==> config.mk <==
export PLATFORM = ihp-sg13g2
export DESIGN_NAME = chad_gpu
export DESIGN_NICKNAME = d
export VERILOG_FILES = /design/src/rtl/gpu_pkg.sv /design/src/rtl/gpu_blend_ch.sv /design/src/rtl/chad_gpu.sv
export SDC_FILE = /design/constraint.sdc
export NUM_CORES = 1
export LEC_CHECK = 0
export BUFFER_PORTS_ARGS = -buffer_cell sg13g2_buf_2
export CAP_MARGIN = 30
export CORE_MARGIN = 24
export CORE_UTILIZATION = 60
export CTS_CLUSTER_SIZE = 8
export DETAILED_ROUTE_END_ITERATION = 7
export GPL_ROUTABILITY_DRIVEN = 0
export PLACE_DENSITY = 0.81
export SYNTH_ARGS = -nofsm -noshare
export SYNTH_HDL_FRONTEND = slang
export SYNTH_SLANG_ARGS = --single-unit
export TNS_END_PERCENT = 30
==> constraint.sdc <==
create_clock -name clk -period 2.2 [get_ports clk]
set_clock_uncertainty 0.15 [all_clocks]
set_input_delay 0 -clock clk [delete_from_list [all_inputs] [get_ports clk]]
set_output_delay 0 -clock clk [all_outputs]
set_load 0.03 [all_outputs]
==> src/rtl/gpu_pkg.sv <==
// Shared definitions for the chad GPU: op codes, FSM states, channel width helper.
package gpu_pkg;

  localparam logic [2:0] OP_SETCOL = 3'd0;
  localparam logic [2:0] OP_SETPAT = 3'd1;
  localparam logic [2:0] OP_MONO   = 3'd2;
  localparam logic [2:0] OP_GRAY   = 3'd3;

  typedef enum logic [1:0] {
    ST_IDLE,
    ST_EXEC,
    ST_MUL
  } state_e;

  // Per-channel width of an RGB pixel packed into 'width' bits.
  function automatic int unsigned chan_width(input int unsigned width);
    return width / 3;
  endfunction

endpackage

==> src/rtl/gpu_blend_ch.sv <==
// One colour channel of the GRAY blend: fg*wf + bg*wb by MSB-first shift-add.
module gpu_blend_ch #(
  parameter int unsigned CW = 6
) (
  input  logic          clk_i,
  input  logic          rst_i,
  input  logic          load_i,
  input  logic          step_i,
  input  logic [CW-1:0] fg_i,
  input  logic [CW-1:0] bg_i,
  input  logic [CW:0]   wf_i,
  input  logic [CW:0]   wb_i,
  output logic [CW-1:0] res_o
);

  localparam int unsigned ACCW = 2 * CW + 1;

  logic [ACCW-1:0] acc_q, acc_d;
  logic [CW:0]     wf_q, wf_d;
  logic [CW:0]     wb_q, wb_d;

  // Load clears the accumulator and latches both weights; each step consumes one weight MSB.
  always_comb begin
    acc_d = acc_q;
    wf_d  = wf_q;
    wb_d  = wb_q;
    if (load_i) begin
      acc_d = '0;
      wf_d  = wf_i;
      wb_d  = wb_i;
    end else if (step_i) begin
      acc_d = (acc_q << 1)
            + (wf_q[CW] ? ACCW'(fg_i) : '0)
            + (wb_q[CW] ? ACCW'(bg_i) : '0);
      wf_d  = wf_q << 1;
      wb_d  = wb_q << 1;
    end
  end

  // Result is taken from the next-state value so the top can capture it on the final step edge.
  assign res_o = CW'(acc_d >> CW);

  // Accumulator and weight shift registers.
  always_ff @(posedge clk_i) begin
    if (rst_i) begin
      acc_q <= '0;
      wf_q  <= '0;
      wb_q  <= '0;
    end else begin
      acc_q <= acc_d;
      wf_q  <= wf_d;
      wb_q  <= wb_d;
    end
  end

endmodule

==> src/rtl/chad_gpu.sv <==
// chad GPU: colour/pattern registers, MONO pattern expansion and GRAY blend sequencing.
module chad_gpu
  import gpu_pkg::*;
#(
  parameter int unsigned WIDTH = 18
) (
  input  logic             clk,
  input  logic             rst,
  input  logic [2:0]       sel,
  input  logic             go,
  output logic             busy,
  output logic [WIDTH-1:0] y,
  input  logic [WIDTH-1:0] a,
  input  logic [WIDTH-1:0] b
);

  localparam int unsigned CW   = chan_width(WIDTH);
  localparam int unsigned CNTW = $clog2(CW + 1);

  state_e           state_q, state_d;
  logic [2:0]       op_q, op_d;
  logic [WIDTH-1:0] a_q, a_d;
  logic [WIDTH-1:0] b_q, b_d;
  logic [WIDTH-1:0] fg_q, fg_d;
  logic [WIDTH-1:0] bg_q, bg_d;
  logic [WIDTH-1:0] pat_q, pat_d;
  logic [WIDTH-1:0] y_q, y_d;
  logic [CNTW-1:0]  cnt_q, cnt_d;

  logic             blend_load;
  logic             blend_step;
  logic [CW:0]      wf;
  logic [CW:0]      wb;
  logic [WIDTH-1:0] blend_y;

  // Blend weights: w+1 for foreground, 2^CW-(w+1) for background.
  assign wf = {1'b0, a[CW-1:0]} + (CW+1)'(1);
  assign wb = {1'b1, {CW{1'b0}}} - wf;

  for (genvar c = 0; c < 3; c++) begin : g_ch
    gpu_blend_ch #(.CW(CW)) u_blend (
      .clk_i  (clk),
      .rst_i  (rst),
      .load_i (blend_load),
      .step_i (blend_step),
      .fg_i   (fg_q[c*CW +: CW]),
      .bg_i   (bg_q[c*CW +: CW]),
      .wf_i   (wf),
      .wb_i   (wb),
      .res_o  (blend_y[c*CW +: CW])
    );
  end

  // Next-state, operand capture and register updates for all ops.
  always_comb begin
    state_d    = state_q;
    op_d       = op_q;
    a_d        = a_q;
    b_d        = b_q;
    fg_d       = fg_q;
    bg_d       = bg_q;
    pat_d      = pat_q;
    y_d        = y_q;
    cnt_d      = cnt_q;
    blend_load = 1'b0;
    blend_step = 1'b0;
    unique case (state_q)
      ST_IDLE: begin
        if (go) begin
          op_d = sel;
          a_d  = a;
          b_d  = b;
          if (sel == OP_GRAY) begin
            blend_load = 1'b1;
            cnt_d      = '0;
            state_d    = ST_MUL;
          end else begin
            state_d = ST_EXEC;
          end
        end
      end
      ST_EXEC: begin
        state_d = ST_IDLE;
        case (op_q)
          OP_SETCOL: begin
            fg_d = a_q;
            bg_d = b_q;
          end
          OP_SETPAT: pat_d = a_q;
          OP_MONO: begin
            y_d   = pat_q[WIDTH-1] ? fg_q : bg_q;
            pat_d = {pat_q[WIDTH-2:0], pat_q[WIDTH-1]};
          end
          default: ;
        endcase
      end
      ST_MUL: begin
        blend_step = 1'b1;
        cnt_d      = cnt_q + CNTW'(1);
        if (cnt_q == CNTW'(CW)) begin
          y_d     = blend_y;
          state_d = ST_IDLE;
        end
      end
      default: state_d = ST_IDLE;
    endcase
  end

  // State and datapath registers; reset aborts any op in flight.
  always_ff @(posedge clk) begin
    if (rst) begin
      state_q <= ST_IDLE;
      op_q    <= '0;
      a_q     <= '0;
      b_q     <= '0;
      fg_q    <= '0;
      bg_q    <= '0;
      pat_q   <= '0;
      y_q     <= '0;
      cnt_q   <= '0;
    end else begin
      state_q <= state_d;
      op_q    <= op_d;
      a_q     <= a_d;
      b_q     <= b_d;
      fg_q    <= fg_d;
      bg_q    <= bg_d;
      pat_q   <= pat_d;
      y_q     <= y_d;
      cnt_q   <= cnt_d;
    end
  end

  assign busy = (state_q != ST_IDLE);
  assign y    = y_q;

endmodule

==> results of run 1 <==
## flip-flops by register name (all words and copies together), names as in the netlist
register            cells
a_q                    18
b_q                    18
bg_q                   18
cnt_q                   3
fg_q                   18
g_ch.u_blend.acc_q     33
g_ch.u_blend.wb_q       7
g_ch.u_blend.wf_q       6
op_q                    3
pat_q                  18
state_q                 2
y                      18
## worst min-delay path: stages
cell           delay, ps
dlygate4sd3_1        370
buf_2                 80
nand2_1               30
a21oi_1               50
## cell families after synthesis
logic type	after synthesis
simple gates	506
buf+inv	98
flops	162
compound gates	258
mux	31
xor+xnor	75
other cells	1
## what timing repair did
| action | in CTS | in global routing |
|---|---|---|
| hold buffers | 80 | 0 |
| gates resized for setup | 0 | 5 |
| setup buffers | 0 | 5 |
| endpoints found under the hold margin | 68 | 0 |
| setup endpoints to repair | 0 | 16 |
## power breakdown
group	internal (mW)	switching (mW)
combinational	0.192	0.245
clock	2.16	1.01
sequential	4.09	0.0484
total	6.44	1.30
## per-layer routing
layer | up-vias | track usage
Metal4 | 7 | 0.00932
Metal2 | 4417 | 0.308
Metal3 | 519 | 0.173
Metal1 | 4520 | -
Metal5 | - | 0
## how the worst max path moves through the flow
stage,from,to,slack [ps],cells after the start
global placement,g_ch[0].u_blend.wb_q[6]$_SDFFE_PP0P_,y[10]$_SDFFE_PP0P_,160,10
CTS,g_ch[0].u_blend.wb_q[6]$_SDFFE_PP0P_,y[4]$_SDFFE_PP0P_,20,10
floorplan,g_ch[0].u_blend.wf_q[6]$_SDFFE_PP0P_,y[10]$_SDFFE_PP0P_,370,11
finish,g_ch[0].u_blend.wb_q[6]$_SDFFE_PP0P_,y[15]$_SDFFE_PP0P_,60,12
global route,g_ch[0].u_blend.wf_q[6]$_SDFFE_PP0P_,y[10]$_SDFFE_PP0P_,-20,11
detailed placement,g_ch[0].u_blend.wb_q[6]$_SDFFE_PP0P_,y[10]$_SDFFE_PP0P_,60,10
## layout by cell type (no fill, tap or decap), types with 21 or more instances in the layout
| master | instances |
|---|---|
| nor2_1 | 107 |
| nand3_1 | 28 |
| buf_1 | 98 |
| tiehi | 162 |
| mux2_1 | 30 |
| dfrbpq_1 | 162 |
| a21oi_1 | 149 |
| buf_8 | 33 |
| xnor2_1 | 54 |
| xor2_1 | 21 |
| o21ai_1 | 72 |
| nor3_1 | 32 |
| buf_2 | 68 |
| dlygate4sd3_1 | 80 |
| nand2_1 | 259 |
## metrics by stage
stage | util | instances | worst slack (ps) | power (mW)
6_report | 0.790 | 1508 | 58.2 | 7.74
3_5_place_dp | 0.685 | 1372 | 61.6 | 4.46
3_3_place_gp | 0.685 | 1372 | 162 | 4.45
5_1_grt | 0.790 | 1508 | -20.5 | 7.91
4_1_cts | 0.788 | 1503 | 21.6 | 7.67
2_1_floorplan | - | 1292 | 372 | 4.35
## cell type report
| cell class | instances | area, um2 |
|---|---|---|
| multi-input cells | 870 | 8160 |
| tie cells | 162 | 1180 |
| fillers | 1066 | 5710 |
| repair buffers | 246 | 2630 |
| inverters | 17 | 92.5 |
| clock buffers | 49 | 1500 |
| flip-flops and latches | 162 | 7940 |
| clock inverters | 2 | 10.9 |
==> flow_summary_export.csv, run 1 <==
group,metric,value,unit
status,status,"complete, but fails checks",
status,violations,"max-fanout violations",
global_routing,grt_pass1_wl,63300,um
routing,dr.max_layer_used,"Metal5",
routing,first_pass_iters,6,
floorplan,floorplan.initialDensity,0.622,
routing,wire_per_inst,27.1,um
synthesis,synth_seq_cells,162,
global_routing,grt_max_degree,17,
synthesis,syn_avg_cell_area,15.0,um2
synthesis,synthMostInstantiatedCell,"nand2_1",
pwr,ir_drop,4.50,mV
synthesis,synth-xor-area-share,0.0643,
layout,area_delta_synth_final,27.2,%
worst_setup_path,rrSetupSlack,60,ps
placement,dpl-instance-area,18600,um2
clocking,clockBufferDepth,3,
clocking,cts.sinks,162,
clocking,clk_latency,380,ps
pwr,p_leak,511,nW
synthesis,synth.largest_area_cell,"dfrbpq_1",
clocking,cts_made_buffers,49,
floorplan,io_pins,61,
synthesis,synth_common_cells,"259 x nand2_1, 162 x dfrbpq_1, 149 x a21oi_1",
sta,finalSetupViolations,0,
routing,wl,40900,um
worst_setup_path,crit_slowest_cell,"dfrbpq_1",
worst_setup_path,critPathRequiredTime,2270,ps
synthesis,ys_types,35,
clocking,cts_max_level,5,
worst_setup_path,critPathBufInv,3,
sta,max_freq,0.467,GHz
worst_setup_path,rr_endpoint,"y[15]$_SDFFE_PP0P_",
global_routing,antenna_found_initial,0,
routing,dr_wl_metal4,3280,um
worst_setup_path,r2r-start,"g_ch[0].u_blend.wb_q[6]$_SDFFE_PP0P_",
synthesis,syn_area,16900,um2
synthesis,ys.flop_type,"dfrbpq_1",
worst_setup_path,worst_path_largest_cell_delay,240,ps
global_routing,grt_overflow,0,
worst_setup_path,crit_top_cell,"xnor2_1",
synthesis,synthTopCellsByArea,"dfrbpq_1 47%, nand2_1 11%, a21oi_1 8.0%",
sta,drv_slew,0,
routing,drc,0,
sta,holdWs,37.5,ps
routing,viasPerCell,6.28,
synthesis,synthCells,1131,
min_path,min_to,"b_q[14]$_SDFFE_PP0P_",
placement,dp.final_hpwl,26500,um
sta,min_period,2140,ps
synthesis,synth_compound_area_frac,0.146,
synthesis,yosysWarnings,1,
worst_setup_path,r2r_cells,12,
sta,worstMarginPinSlew,373,ps
sta,hold_viol,0,
routing,drt_iter0_markers,797,
clocking,cts_tree,"done",
synthesis,synth_comb_area_leader,"simple AND/OR/NAND/NOR gates",
clocking,clk_pin_slew,30,ps
routing,vias,9463,
synthesis,muxShareOfSynthArea,0.0333,
worst_setup_path,crit_chain,"buf_2 -> buf_2 -> buf_1 -> nand2_1 -> xnor2_1 -> xnor2_1 -> and2_1 -> nand2_1 -> a21o_1 -> a21oi_1 -> xnor2_1 -> a221oi_1",
worst_setup_path,critPathKind,"flop to flop",
floorplan,placementRows,43,
global_routing,grt_usage,0.118,
pwr,power_density,360,nW/um2
routing,ant_nets,0,
routing,wl_metal2,20900,um
synthesis,synth_top_area_share,0.469,
placement,portBuffers,60,
min_path,hp-start,"b[14]",
worst_setup_path,crit_path_max_fanout,7,
layout,nets,1550,
global_routing,grt_pass1_vias,9253,
floorplan,fp.dieW,216,um
worst_setup_path,critPathLaunchType,"flop",
worst_setup_path,cp.arrival,2210,ps
sta,drv_fanout,1,
layout,final_area,21500,um2
clocking,clockRootBuffer,"buf_8",
routing,wl_metal3,16600,um
worst_setup_path,endpoint_kind,"flop",
floorplan,dieArea,46600,um2
floorplan,core_area,27200,um2
floorplan,die_h,216,um
synthesis,synth_simple_gate_area_frac,0.239,
job,cap_violations,0,
layout,drive_above_1_share,0.0829,
sta,finalSetupTns,0,ps
min_path,min_path_cells,4,
sta,rsz0062_at_grt,"true",
sta,fin_crit_sh,0.974,
min_path,hold_path.class,"input port to flop",
synthesis,yosysSeqAreaShare,0.469,
worst_setup_path,path_delay_family,"compound AO/OA/AOI/OAI gates",
sta,relSlewSlack,0.851,
layout,diodes,0,
floorplan,n_tap_cell,0,
Power figures use the tool's default switching activity.
==> run 2, diff against run 1 <==
clock period = 2.6 ns   (was 2.2 ns; I/O delays follow)
==> run 2 against run 1 <==
The run still ends with max-fanout violations unresolved. First-iteration DRC count is 26% lower. Register-to-register slack gained 270 ps. Maximum frequency down 5.9%. Cell count is 2.8% lower. Critical path depth shrank 1. Via count decreased by 8.3%. Critical endpoint unchanged. Clock-buffer cell count stayed put. Combinational power down 26%. Cell area down 2.6%. Flip-flop and latch count stayed put.
==> flow_summary_export.csv, run 2 (synthesized netlist as in run 1, its figures left out) <==
group,metric,value,unit
worst_setup_path,endpoint_kind,"flop",
sta,rsz0062_at_grt,"false",
sta,max_freq,0.439,GHz
layout,largest_register_ffs,33,
sta,finalSetupViolations,0,
sta,drv_fanout,1,
floorplan,dieArea,46600,um2
floorplan,placementRows,43,
clocking,cts_tree,"done",
layout,largest-register,"g_ch.u_blend.acc_q",
global_routing,grt_pass1_wl,55200,um
floorplan,die_h,216,um
clocking,clk_pin_slew,30,ps
worst_setup_path,crit_chain,"buf_1 -> buf_1 -> nand2_1 -> xnor2_1 -> xnor2_1 -> a21o_1 -> a221oi_1 -> a21o_1 -> a21oi_1 -> xnor2_1 -> a221oi_1",
job,cap_violations,0,
layout,area_delta_synth_final,23.9,%
routing,drt_iter0_markers,593,
worst_setup_path,critPathBufInv,2,
layout,diodes,0,
routing,wl,35800,um
clocking,cts_hold_buf,49,
routing,viasPerCell,5.92,
worst_setup_path,worst_path_largest_cell_delay,270,ps
worst_setup_path,rrSetupSlack,320,ps
sta,drv_slew,0,
status,violations,"max-fanout violations",
worst_setup_path,critPathKind,"flop to flop",
layout,final_util,0.770,
global_routing,grt_overflow,0,
pwr,ir_drop,6.09,mV
placement,portBuffers,60,
min_path,hold_path.class,"input port to flop",
routing,first_pass_iters,5,
global_routing,grt_pass1_vias,8474,
floorplan,core_area,27200,um2
pwr,p_leak,528,nW
clocking,clockBufferDepth,3,
sta,worstMarginPinSlew,374,ps
floorplan,n_tap_cell,0,
floorplan,floorplan.initialDensity,0.622,
routing,wire_per_inst,24.4,um
sta,finalSetupTns,0,ps
clocking,clk_latency,380,ps
worst_setup_path,crit_slowest_cell,"a221oi_1",
global_routing,antenna_found_initial,0,
clocking,cts_max_level,5,
clocking,cts.sinks,162,
worst_setup_path,path_delay_family,"compound AO/OA/AOI/OAI gates",
worst_setup_path,cp.arrival,2350,ps
sta,fin_crit_sh,0.875,
clocking,cts.repair.resized,0,
global_routing,grt_usage,0.102,
routing,ant_nets,0,
layout,drive_above_1_share,0.0798,
worst_setup_path,critPathRequiredTime,2680,ps
sta,hold_viol,0,
sta,relSlewSlack,0.851,
layout,nets,1508,
clocking,clockRootBuffer,"buf_8",
placement,dp.final_hpwl,26200,um
floorplan,io_pins,61,
pwr,power_density,309,nW/um2
layout,layout_common_cells,"259 x nand2_1, 162 x dfrbpq_1, 162 x tiehi",
worst_setup_path,critPathLaunchType,"flop",
clocking,postCtsSetupRepairBufs,0,
layout,final_common_cell,"nand2_1",
clocking,cts_made_buffers,49,
routing,vias,8681,
worst_setup_path,crit_path_max_fanout,8,
worst_setup_path,crit_top_cell,"xnor2_1",
routing,drc,0,
global_routing,grt_max_degree,17,
sta,min_period,2280,ps
floorplan,fp.dieW,216,um
status,status,"complete, but fails checks",
-- run 2: changes by cell type in the layout (fill, tap and decap cells not counted) --
cell / previous run / this run
dlygate4sd3_1: 80 / 55
buf_1: 98 / 88
buf_2: 68 / 61
nor3_1: 32 / 33
nor3_2: 1 / 0
-- run 2: area by class of cell --
class,count,area (um2)
clock buffer,49,1500
tie,162,1180
clock inverter,2,10.9
sequential,162,7940
inverter,17,92.5
fill,1148,6260
multi-input combinational,870,8160
timing repair buffer,204,2090
-- run 2: path summary, 6_finish.rpt --
path,from,to,cells past startpoint
setup / recovery,g_ch[0].u_blend.wf_q[6]$_SDFFE_PP0P_,y[15]$_SDFFE_PP0P_,11
hold / removal,b[8],b_q[8]$_SDFFE_PP0P_,4
setup reg to reg,g_ch[0].u_blend.wf_q[6]$_SDFFE_PP0P_,y[15]$_SDFFE_PP0P_,11
hold reg to reg,y[10]$_SDFFE_PP0P_,y[10]$_SDFFE_PP0P_,2
-- run 2: per-layer routing --
metal	routed length [um]	GRT usage	up-vias	share of wire
Metal1	-	-	4441	-
Metal2	18900	0.265	3946	0.53
Metal4	1660	0.00192	9	0.046
Metal5	83	0	-	0.0023
Metal3	15100	0.155	285	0.42
-- run 2: power by group --
group / switching [mW] / internal [mW]
clock network: 0.833 / 1.83
logic: 0.186 / 0.136
registers: 0.0364 / 3.46
total: 1.06 / 5.42
-- run 2: metrics by stage --
step	instance area (um2)	setup WS [ps]	power [mW]	hold WS (ps)	cells
floorplan	18100	772	3.68	-44.2	1292
global placement	18600	495	3.77	22.0	1360
detailed placement	18600	407	3.78	25.8	1360
CTS	20900	373	6.47	0.549	1460
global route	21000	152	6.64	-1.70	1466
finish	21000	324	6.48	26.5	1466
-- run 2: worst min-delay path, delay by kind of cell --
family	cells	cell delay, ps
buffers and inverters	2	430
AND/OR/NAND/NOR	1	30
AO/OA/AOI/OAI	1	50
==> run 3, diff against run 2 <==
PLACE_DENSITY = 0.79   (was 0.81)
SLEW_MARGIN = 5   (was default)
TNS_END_PERCENT = 1   (was 30)
==> run 3 against run 2 <==
The flow still finishes with violations (max-fanout violations). Sequential power about the same. Non-clock buffer count increased by 24. Register-to-register slack worse by 30 ps. Via count is 3.4% higher. Global-route usage grew 0.87 points. Largest cell class unchanged. Highest routed layer unchanged.
==> flow_summary_export.csv, run 3 (synthesized netlist as in run 1, its figures left out) <==
group,metric,value,unit
status,status,"complete, but fails checks",
status,violations,"max-fanout violations",
placement,dp.final_hpwl,26800,um
worst_setup_path,cp.arrival,2390,ps
clocking,postCtsSetupRepairBufs,0,
sta,relSlewSlack,0.838,
layout,diodes,0,
layout,seq_area,7940,um2
global_routing,grt_overflow,0,
pwr,ir_drop,7.27,mV
clocking,cts_max_level,5,
layout,drive_above_1_share,0.0785,
routing,drt_iter0_markers,650,
placement,placed_cells,1365,
sta,drv_fanout,1,
clocking,clk_pin_slew,30,ps
sta,fin_ws,295,ps
layout,fillerInstances,1075,
routing,first_pass_iters,5,
worst_setup_path,endpoint_kind,"flop",
floorplan,placementRows,43,
layout,layout_common_cells,"259 x nand2_1, 162 x dfrbpq_1, 162 x tiehi",
global_routing,grt_usage,0.111,
sta,finalSetupTns,0,ps
global_routing,antenna_found_initial,0,
floorplan,io_pins,61,
worst_setup_path,critPathBufInv,3,
routing,ant_nets,0,
layout,largest_register_ffs,33,
placement,portBuffers,60,
worst_setup_path,worst-path-stages,11,
global_routing,grt_pass1_vias,8893,
layout,final_cells,1490,
worst_setup_path,critPathKind,"flop to flop",
placement,place_ws,331,ps
clocking,cts_made_buffers,49,
sta,rsz0062_at_grt,"false",
floorplan,floorplan.initialDensity,0.622,
layout,multi_input_area,8160,um2
sta,fin_crit_sh,0.887,
pwr,p_leak,524,nW
pwr,power_density,306,nW/um2
worst_setup_path,r2r_cells,11,
sta,min_period,2310,ps
worst_setup_path,worst_path_largest_cell_delay,310,ps
clocking,clockRootBuffer,"buf_8",
routing,wl,38400,um
layout,final_util,0.783,
sta,max_freq,0.434,GHz
clocking,cts.sinks,162,
layout,final_common_cell,"nand2_1",
floorplan,n_tap_cell,0,
sta,worstMarginPinSlew,406,ps
sta,drv_slew,0,
sta,hold_viol,0,
layout,area_delta_synth_final,26.0,%
floorplan,core_area,27200,um2
floorplan,fp.dieW,216,um
clocking,cts_tree,"done",
sta,finalSetupViolations,0,
pwr,power,6.52,mW
worst_setup_path,path_delay_family,"simple AND/OR/NAND/NOR gates",
routing,wire_per_inst,25.8,um
worst_setup_path,crit_top_cell,"nand3_1",
clocking,clockBufferDepth,3,
layout,nets,1532,
global_routing,grt_pass1_wl,59700,um
clocking,clk_latency,370,ps
worst_setup_path,critPathRequiredTime,2690,ps
floorplan,die_h,216,um
routing,viasPerCell,6.02,
routing,drc,0,
worst_setup_path,crit_path_max_fanout,8,
layout,largest-register,"g_ch.u_blend.acc_q",
floorplan,dieArea,46600,um2
worst_setup_path,crit_slowest_cell,"o21ai_1",
routing,vias,8977,
min_path,hold_path.class,"input port to flop",
global_routing,grt_max_degree,17,
routing,dr_wl_metal4,2070,um
worst_setup_path,critPathLaunchType,"flop",
worst_setup_path,crit_chain,"buf_4 -> buf_1 -> inv_1 -> nor2_1 -> nand3_1 -> nand3_1 -> nand4_1 -> o21ai_1 -> and4_1 -> mux2_1 -> a22oi_1",
job,cap_violations,0,
min_path,min_path_cells,3,
routing,wl_metal3,16500,um
routing,wl_metal2,19900,um
run 3: changes by cell type in the layout (fill, tap and decap cells not counted), sizes merged:
cell	change
dlygate4sd3	+19
buf	+5
run 3: layout make-up:
| class | instances | area share |
|---|---|---|
| multi-input combinational | 870 | 0.383 |
| inverter | 17 | 0.00434 |
| timing repair buffer | 228 | 0.115 |
| tie | 162 | 0.0551 |
| clock inverter | 2 | 0.000511 |
| sequential | 162 | 0.372 |
| clock buffer | 49 | 0.0706 |
run 3: repair_timing:
action                                  4_1_cts  5_1_grt
gates resized for setup                       0        0
endpoints found under the hold margin        72        0
endpoints found under the setup margin        0        0
hold buffers                                 74        0
run 3: stage by stage:
| stage | hold WS (ps) | area, um2 |
|---|---|---|
| finish | 48.6 | 21300 |
| global route | 23.4 | 21300 |
| CTS | 0.540 | 21300 |
| detailed placement | 26.6 | 18600 |
| global placement | 23.4 | 18600 |
| floorplan | -44.2 | 18100 |
run 3: worst reg2reg max path: stages, from the launching register on:
cell and delay [ps]:
dfrbpq_1 240, buf_4 160, buf_1 140, inv_1 70
nor2_1 90, nand3_1 150, nand3_1 100, nand4_1 230
o21ai_1 310, and4_1 280, mux2_1 190, a22oi_1 70
run 3: worst paths after layout:
kind / from / slack (ps) / end
max: g_ch[0].u_blend.wb_q[6]$_SDFFE_PP0P_ / 290 / y[10]$_SDFFE_PP0P_
min: rst / 50 / g_ch[1].u_blend.acc_q[6]$_SDFF_PP0_
max reg2reg: g_ch[0].u_blend.wb_q[6]$_SDFFE_PP0P_ / 290 / y[10]$_SDFFE_PP0P_
min reg2reg: y[16]$_SDFFE_PP0P_ / 140 / y[16]$_SDFFE_PP0P_
run 3: report_power, final:
| part | internal (mW) | switching [mW] | total, mW |
|---|---|---|---|
| Sequential | 3.46 | 0.0395 | 3.50 |
| Combinational | 0.156 | 0.199 | 0.355 |
| Clock | 1.83 | 0.842 | 2.67 |
| Total | 5.44 | 1.08 | 6.52 |
run 3: routing by layer:
layer,global-route usage,vias to the layer above,share of wire
Metal1,-,4488,-
Metal2,0.280,4164,0.52
Metal3,0.172,321,0.43
Metal4,0.00538,4,0.054
Metal5,0,-,0.00031
